<file path="src/rtl/cmul_pkg.sv">
// Shared widths, complex sample type and product-sum width helper for cmul_pipe.
package cmul_pkg;

  localparam int CMUL_DATA_W = 16;
  localparam int CMUL_COEF_W = 16;

  typedef struct packed {
    logic signed [CMUL_DATA_W-1:0] re;
    logic signed [CMUL_DATA_W-1:0] im;
  } cmul_cplx_t;

  // Two full-width products summed need one extra bit of headroom.
  function automatic int cmul_sum_w(input int data_w, input int coef_w);
    return data_w + coef_w + 1;
  endfunction

endpackage

</file>
<file path="src/rtl/cmul_rndsat.sv">
// Combinational round-half-up, Q1.(COEF_W-1) rescale and clamp/wrap of one product sum.
// Saturation is built only when CMUL_SAT_EN is defined; otherwise the result wraps and ovf=0.
module cmul_rndsat
  import cmul_pkg::*;
#(
  parameter int DATA_W = CMUL_DATA_W,
  parameter int COEF_W = CMUL_COEF_W,
  parameter int SUM_W  = cmul_sum_w(DATA_W, COEF_W)
) (
  input  logic signed [SUM_W-1:0]  sum,
  output logic        [DATA_W-1:0] y,
  output logic                     ovf
);

  localparam int EXT_W = SUM_W + 1;
  localparam int RND_W = EXT_W - (COEF_W - 1);

  logic signed [EXT_W-1:0] biased;
  logic        [RND_W-1:0] rnd;

  assign biased = EXT_W'(sum) + (EXT_W'(1) <<< (COEF_W - 2));
  // Taking the upper bits of the signed value is the arithmetic right shift.
  assign rnd = biased[EXT_W-1:COEF_W-1];

`ifdef CMUL_SAT_EN
  logic [RND_W-DATA_W:0] top_bits;
  logic                  unused_lsb;

  // In range only when every bit from the result sign upward agrees.
  assign top_bits   = rnd[RND_W-1:DATA_W-1];
  assign ovf        = !((&top_bits) || !(|top_bits));
  assign unused_lsb = ^biased[COEF_W-2:0];

  always_comb begin
    y = rnd[DATA_W-1:0];
    if (ovf) begin
      y = rnd[RND_W-1] ? {1'b1, {(DATA_W-1){1'b0}}} : {1'b0, {(DATA_W-1){1'b1}}};
    end
  end
`else
  logic unused_bits;

  assign y           = rnd[DATA_W-1:0];
  assign ovf         = 1'b0;
  assign unused_bits = ^{biased[COEF_W-2:0], rnd[RND_W-1:DATA_W]};
`endif

endmodule

</file>
<file path="src/rtl/cmul_pipe.sv">
// Three-stage complex multiplier y = a*w, result 3 cycles after accept; one global stall
// enable (in_ready = !out_valid || out_ready) holds every stage. CMUL_SAT_EN enables saturation.
module cmul_pipe
  import cmul_pkg::*;
#(
  parameter int DATA_W = CMUL_DATA_W,
  parameter int COEF_W = CMUL_COEF_W
) (
  input  logic                     clk,
  input  logic                     rst_n,
  input  logic                     in_valid,
  output logic                     in_ready,
  input  logic signed [DATA_W-1:0] a_re,
  input  logic signed [DATA_W-1:0] a_im,
  input  logic signed [COEF_W-1:0] w_re,
  input  logic signed [COEF_W-1:0] w_im,
  output logic                     out_valid,
  input  logic                     out_ready,
  output logic        [DATA_W-1:0] y_re,
  output logic        [DATA_W-1:0] y_im,
  output logic                     ovf
);

  localparam int PROD_W = DATA_W + COEF_W;
  localparam int SUM_W  = cmul_sum_w(DATA_W, COEF_W);

  logic                     en;
  logic                     s1_vld;
  logic signed [DATA_W-1:0] s1_a_re, s1_a_im;
  logic signed [COEF_W-1:0] s1_w_re, s1_w_im;
  logic                     s2_vld;
  logic signed [PROD_W-1:0] p_rr, p_ii, p_ri, p_ir;
  logic signed [SUM_W-1:0]  sum_re, sum_im;
  logic        [DATA_W-1:0] rs_re, rs_im;
  logic                     rs_ovf_re, rs_ovf_im;

  assign en       = !out_valid || out_ready;
  assign in_ready = en;

  // Stage 1: operand capture. Data registers need no reset; only valids matter.
  always_ff @(posedge clk) begin
    if (!rst_n)  s1_vld <= 1'b0;
    else if (en) s1_vld <= in_valid;
  end

  always_ff @(posedge clk) begin
    if (en) begin
      s1_a_re <= a_re;
      s1_a_im <= a_im;
      s1_w_re <= w_re;
      s1_w_im <= w_im;
    end
  end

  // Stage 2: the four partial products at full precision.
  always_ff @(posedge clk) begin
    if (!rst_n)  s2_vld <= 1'b0;
    else if (en) s2_vld <= s1_vld;
  end

  always_ff @(posedge clk) begin
    if (en) begin
      p_rr <= PROD_W'(s1_a_re) * PROD_W'(s1_w_re);
      p_ii <= PROD_W'(s1_a_im) * PROD_W'(s1_w_im);
      p_ri <= PROD_W'(s1_a_re) * PROD_W'(s1_w_im);
      p_ir <= PROD_W'(s1_a_im) * PROD_W'(s1_w_re);
    end
  end

  assign sum_re = SUM_W'(p_rr) - SUM_W'(p_ii);
  assign sum_im = SUM_W'(p_ri) + SUM_W'(p_ir);

  cmul_rndsat #(.DATA_W(DATA_W), .COEF_W(COEF_W), .SUM_W(SUM_W)) u_rs_re (
    .sum (sum_re),
    .y   (rs_re),
    .ovf (rs_ovf_re)
  );

  cmul_rndsat #(.DATA_W(DATA_W), .COEF_W(COEF_W), .SUM_W(SUM_W)) u_rs_im (
    .sum (sum_im),
    .y   (rs_im),
    .ovf (rs_ovf_im)
  );

  // Stage 3: output register, held while downstream stalls.
  always_ff @(posedge clk) begin
    if (!rst_n) begin
      out_valid <= 1'b0;
      y_re      <= '0;
      y_im      <= '0;
      ovf       <= 1'b0;
    end else if (en) begin
      out_valid <= s2_vld;
      y_re      <= rs_re;
      y_im      <= rs_im;
      ovf       <= rs_ovf_re | rs_ovf_im;
    end
  end

endmodule

</file>
<file path="config.mk">
export PLATFORM = ihp-sg13g2
export DESIGN_NAME = cmul_pipe
export DESIGN_NICKNAME = d
export VERILOG_FILES = /design/src/rtl/cmul_pkg.sv /design/src/rtl/cmul_rndsat.sv /design/src/rtl/cmul_pipe.sv
export SDC_FILE = /design/constraint.sdc
export NUM_CORES = 2
export LEC_CHECK = 0
export ABC_AREA = 0
export BUFFER_PORTS_ARGS = -buffer_cell sg13g2_buf_2
export CORE_MARGIN = 20
export CORE_UTILIZATION = 55
export CTS_CLUSTER_SIZE = 4
export DETAILED_ROUTE_END_ITERATION = 6
export HOLD_SLACK_MARGIN = 0.06
export PLACE_DENSITY = 0.7
export SYNTH_ARGS = -nofsm -noshare
export SYNTH_HDL_FRONTEND = slang
export SYNTH_SLANG_ARGS = --single-unit
</file>
<file path="constraint.sdc">
create_clock -name clk -period 4.4 [get_ports clk]
set_input_delay 0.88 -clock clk [delete_from_list [all_inputs] [get_ports clk]]
set_output_delay 0.88 -clock clk [all_outputs]
set_load 0.05 [all_outputs]
</file>
=== After elaboration in Yosys (flattened, before gate mapping) ===
Cells that the tools add are included.

* Input port bits: 68
* Flip-flop bits (word level): 223
* Word-level logic and storage cells: 23
* Output and inout bits: 35

* Multiply operators: 4
* Add/sub/neg operators: 4
* Reductions and logical operators: 2

{| class="wikitable"
|+ Operator list
! kind !! count
|-
| 16-bit by 16-bit multiplier with 31-bit output || 4
|-
| 31-bit by 16-bit adder with 31-bit output, second input constant || 2
|-
| 31-bit adder || 1
|-
| 31-bit subtractor || 1
|-
| 1-bit zero test || 1
|-
| 1-bit logical OR || 1
|}

=== Longest topological paths before layout ===
* Depth in word-level cells: 2
* Depth in mapped cells: 39
* Depth with buffers taken out: 27

=== By module ===
Synthesis repeated with hierarchy kept, for this count alone.

* Cells, all modules: 10440
* Area, all modules: 114034.5 µm²

{| class="wikitable"
|+ Modules (own cells, without submodules)
! module !! sequential area each (µm²) !! times used !! cells each !! area each (µm²)
|-
| cmul_pipe || 11169.4 || 1 || 10348 || 113018.4
|-
| cmul_rndsat || 0.0 || 2 || 46 || 508.0
|}

=== Worst setup path before layout ===
OpenSTA, ideal clock, no wires.

* Kind: flip-flop to flip-flop
* Start point: register s1_a_im[6]
* End point: register p_ir[29]
* Data arrival time: 3902 ps
* Library setup time: 126 ps
* Setup slack: 371 ps
* Stages on the path, launching flop included: 38
* Path buffers: 10
* Period minus slack after synthesis: 4029 ps
* Data required time: 4274 ps
* Path through: dfrbpq_1 buf_16 nand2_1 xnor2_1 xnor2_1 buf_8 or2_1 buf_1 a221oi_1 xor2_1 and4_1 buf_1 nor3_1 o21ai_1 buf_2 o21ai_1 a221oi_1 buf_2 (+2 left out) buf_4 o21ai_1 a221oi_1 buf_4 a221oi_1 o21ai_1 o21ai_1 buf_8 a221oi_1 nor3_2 o21ai_1 a221oi_1 buf_4 o21ai_1 a21oi_2 o21ai_1 xnor2_1 o21ai_1

* Longest elaborated chain between the ends: 1

{| class="wikitable"
|+ Ends and longest elaborated chain
! element !! line !! text
|-
| start: declaration || cmul_pipe.sv:29 || <nowiki>logic signed [DATA_W-1:0] s1_a_re, s1_a_im;</nowiki>
|-
| start signal: assignment || cmul_pipe.sv:49 || <nowiki>s1_a_im <= a_im;</nowiki>
|-
| 16-bit by 16-bit multiplier with 31-bit output || cmul_pipe.sv:66 || <nowiki>p_ir <= PROD_W'(s1_a_im) * PROD_W'(s1_w_re);</nowiki>
|-
| end signal: assignment || cmul_pipe.sv:66 ||
|-
| end: declaration || cmul_pipe.sv:32 || <nowiki>logic signed [PROD_W-1:0] p_rr, p_ii, p_ri, p_ir;</nowiki>
|}

No other way between the ends.
A chain may end at the register's enable or synchronous reset.

=== Worst setup path after layout ===
* Start point: register s1_w_re[1]
* End point: register p_rr[26]

* Longest elaborated chain between the ends: 1

{| class="wikitable"
|+ Ends and longest elaborated chain
! element !! line !! text
|-
| start: declaration || cmul_pipe.sv:30 || <nowiki>logic signed [COEF_W-1:0] s1_w_re, s1_w_im;</nowiki>
|-
| start signal: assignment || cmul_pipe.sv:50 || <nowiki>s1_w_re <= w_re;</nowiki>
|-
| 16-bit by 16-bit multiplier with 31-bit output || cmul_pipe.sv:63 || <nowiki>p_rr <= PROD_W'(s1_a_re) * PROD_W'(s1_w_re);</nowiki>
|-
| end signal: assignment || cmul_pipe.sv:63 ||
|-
| end: declaration || cmul_pipe.sv:32 ||
|}

No other way between the ends.

==> flow_metrics.env <==
export IMPL_status="finished with violations"
export IMPL_violations="setup timing"
export IMPL_wl_mm=294
export IMPL_core_area_um2=208000
export IMPL_maxSlewViolCount=0
export IMPL_cp_start_kind="flip-flop"
export IMPL_worstMarginPinSlew_ns=0.662
export IMPL_overflow=0
export IMPL_crit_type="reg -> reg"
export IMPL_drv_fanout=0
export IMPL_ant_nets=0
export IMPL_viasPerCell=6.06
export IMPL_cts_root_buffer="buf_16"
export IMPL_crit_required_ns=4.58
export IMPL_rsz0062_at_grt="true"
export IMPL_cts_buffer_depth=3
export IMPL_critical_path_max_stage_delay_ns=0.29
export IMPL_use_metal2_pct=34.7
export IMPL_cts_sinks=223
export IMPL_cp_max_fo=7
export IMPL_io_buffer_count=101
export IMPL_die_area_um2=249000
export IMPL_fmax_mhz=210
export IMPL_skew_ns=0.0316
export IMPL_hold_viol=0
export IMPL_synthDistinctLibCells=41
export IMPL_dpl_hpwl_mm=245
export IMPL_whs_ns=0.283
export IMPL_nNetsFinal=12100
export IMPL_setup_viol=19
export IMPL_drcViolationCount=0
export IMPL_taps=0
export IMPL_cp_end_kind="flip-flop"
export IMPL_postCtsHoldBufs=0
export IMPL_die_w_um=499
export IMPL_first_iter_violations=5059
export IMPL_die_h_um=499
export IMPL_grt_total_usage_pct=14.5
export IMPL_fin_crit_sh_pct=108
export IMPL_clk_latency_ns=0.33
export IMPL_max_slew_margin_pct=73.6
export IMPL_gp_congestion=0.518
export IMPL_drv_cap=0
export IMPL_vias=73100
export IMPL_yosys_warnings=1
export IMPL_grt_first_pass_wirelength_mm=440
export IMPL_drive_gt1_share_pct=7.30
export IMPL_gr_usage_metal3_pct=22.7
export IMPL_dr_pass1_iters=6
export IMPL_crit_arrival_ns=4.94
export IMPL_post_synth_cell_area_avg_um2=11.1
export IMPL_hold_class="reg -> reg"
export IMPL_slowest_stage="nor4_2"
export IMPL_synth_area_um2=116000
export IMPL_rows=120
export IMPL_crit_path_frequent_cell="a221oi_1"
export IMPL_avgRoutedWirePerCell_um=24.3
export IMPL_netlist_instances=10400
export IMPL_clk_pin_slew_ns=0.02
export IMPL_ys_ff_latch=223
export IMPL_cts_buffers=65
export IMPL_cts_tree="done"
export IMPL_fin_ws_ns=-0.352
export IMPL_synth_top_flop_cell="dfrbpq_1"
export IMPL_top_usage_layer="Metal2"
export IMPL_layout_min_cycle_time_ns=4.75
export IMPL_cts_max_level=3
export IMPL_grt_use_metal4_pct=1.57
export IMPL_ys_seq_area_share_pct=9.42
export IMPL_syn_to_final_growth_pct=12.0
export IMPL_fin_util_pct=62.3
export IMPL_grt_max_degree=9
export IMPL_grt_pass1_vias=66000
export IMPL_antenna_found_initial=3
export IMPL_start_util_pct=55.7
export IMPL_ioPinCount=103
-- repair_timing --
| item | in CTS | in global routing |
|---|---|---|
| setup buffers | 153 | 196 |
| gates resized for setup | 249 | 236 |
| pin swaps | 178 | 332 |
| cloned | 0 | 0 |
| endpoints found under the setup margin | 28 | 41 |
-- logic make-up (layout without fill, tap and decap cells) --
logic type             after synthesis  after routing  synth area share (%)
AND/OR/NAND/NOR                   4169           4169                  29.5
AO/OA/AOI/OAI                     2282           2282                  19.3
XOR/XNOR                          2230           2230                  27.9
buffers and inverters             1465           2854                  12.6
flip-flops                         223            223                  9.42
multiplexers                        77             77                  1.21
other                                2            225                0.0125
-- path summary, 6_finish.rpt --
path | cells past startpoint | from | slack, ns | end
min reg2reg | 2 | y_im[10] | 0.28 | y_im[10]
max reg2reg | 37 | s1_w_re[1] | -0.35 | p_rr[26]
max | 37 | s1_w_re[1] | -0.35 | p_rr[26]
min | 2 | y_im[10] | 0.28 | y_im[10]
-- synthesized netlist by cell type (3+ instances only) --
master / number / share of area (%)
a21o_1: 193 / 2.1
a21oi_1: 649 / 5.1
a21oi_2: 13 / 0.16
a221oi_1: 92 / 1.2
a22oi_1: 196 / 1.8
and2_1: 334 / 2.6
and3_1: 48 / 0.53
and4_1: 15 / 0.19
buf_1: 728 / 4.6
buf_16: 31 / 1.2
buf_2: 188 / 1.5
buf_4: 123 / 1.5
buf_8: 127 / 2.6
dfrbpq_1: 223 / 9.4
inv_1: 265 / 1.2
inv_2: 3 / 0.019
mux2_1: 76 / 1.2
nand2_1: 1788 / 11
nand2_2: 33 / 0.31
nand2b_1: 236 / 1.8
nand3_1: 154 / 1.2
nand3b_1: 30 / 0.33
nand4_1: 137 / 1.3
nor2_1: 737 / 4.6
nor2_2: 8 / 0.075
nor2b_1: 173 / 1.4
nor3_1: 131 / 1.0
nor3_2: 5 / 0.070
nor4_1: 22 / 0.21
nor4_2: 5 / 0.094
o21ai_1: 1138 / 8.9
or2_1: 270 / 2.1
or3_1: 34 / 0.37
or4_1: 8 / 0.10
xnor2_1: 1691 / 21
xor2_1: 539 / 6.7
-- state kept, by name (all words and copies together) (netlist names), 16 cells and up --
signal and flops:
p_ii 31, p_ir 31, p_ri 31, p_rr 31, s1_a_im 16, s1_a_re 16, s1_w_im 16, s1_w_re 16
y_im 16, y_re 16
-- layout make-up --
class	instances	area (um^2)
diodes	1	5.44
multi-input cells	8758	91000
clock buffers	65	2950
inverters	268	1470
repair buffers	2520	21800
clock inverters	1	5.44
flip-flops and latches	223	11000
tie cells	224	1630
fillers	11700	78400
-- metal layers --
layer	up-vias	wire length [um]
Metal5	-	1010
Metal4	90	28700
Metal3	3728	124000
Metal2	32400	139000
Metal1	36900	-
-- critical path: cells and delay by family (launching register included) --
family                    cells  cell delay (ns)
muxes                         1             0.13
and+or+nand+nor               8             0.84
AOI/OAI and AO/OA            14             1.77
xor gates and xnor gates      4             0.63
buffers and inverters        10             1.04
DFF                           1             0.19
-- stage by stage --
stage,setup slack [ns],setup TNS [ns],cell area [um^2],instances
3_3_place_gp,-0.487,-4.84,122000,11700
3_5_place_dp,-0.533,-7.93,122000,11700
5_1_grt,-0.718,-11.81,130000,12100
6_report,-0.352,-3.38,130000,12100
2_1_floorplan,0.371,0,118000,10700
4_1_cts,-0.298,-2.11,127000,11900
-- layout by cell type (no fill, tap or decap), types with 15 or more instances in the layout --
cell         n
nor2b_1    170
nor4_1      19
a21oi_1    603
nor2_2      32
mux2_1      76
a221oi_1    92
buf_2      380
nor2_1     713
or2_1      269
tiehi      223
buf_8      105
or3_1       34
a21o_1     193
nand3_1    154
a21oi_2     59
nor3_1     122
buf_16      80
dfrbpq_2    31
and2_1     329
a22oi_1    196
nand2b_1   235
and4_1      15
inv_1      262
nand3b_1    30
and3_1      45
nand4_1    137
buf_4       69
nand2_1   1742
xnor2_1   1691
o21ai_1   1138
nand2_2     79
dfrbpq_1   192
buf_1     1951
xor2_1     539
Power is left out: the tool's default activity adds up to more than one toggle a clock period on the data nets, which glitch-free logic cannot reach.
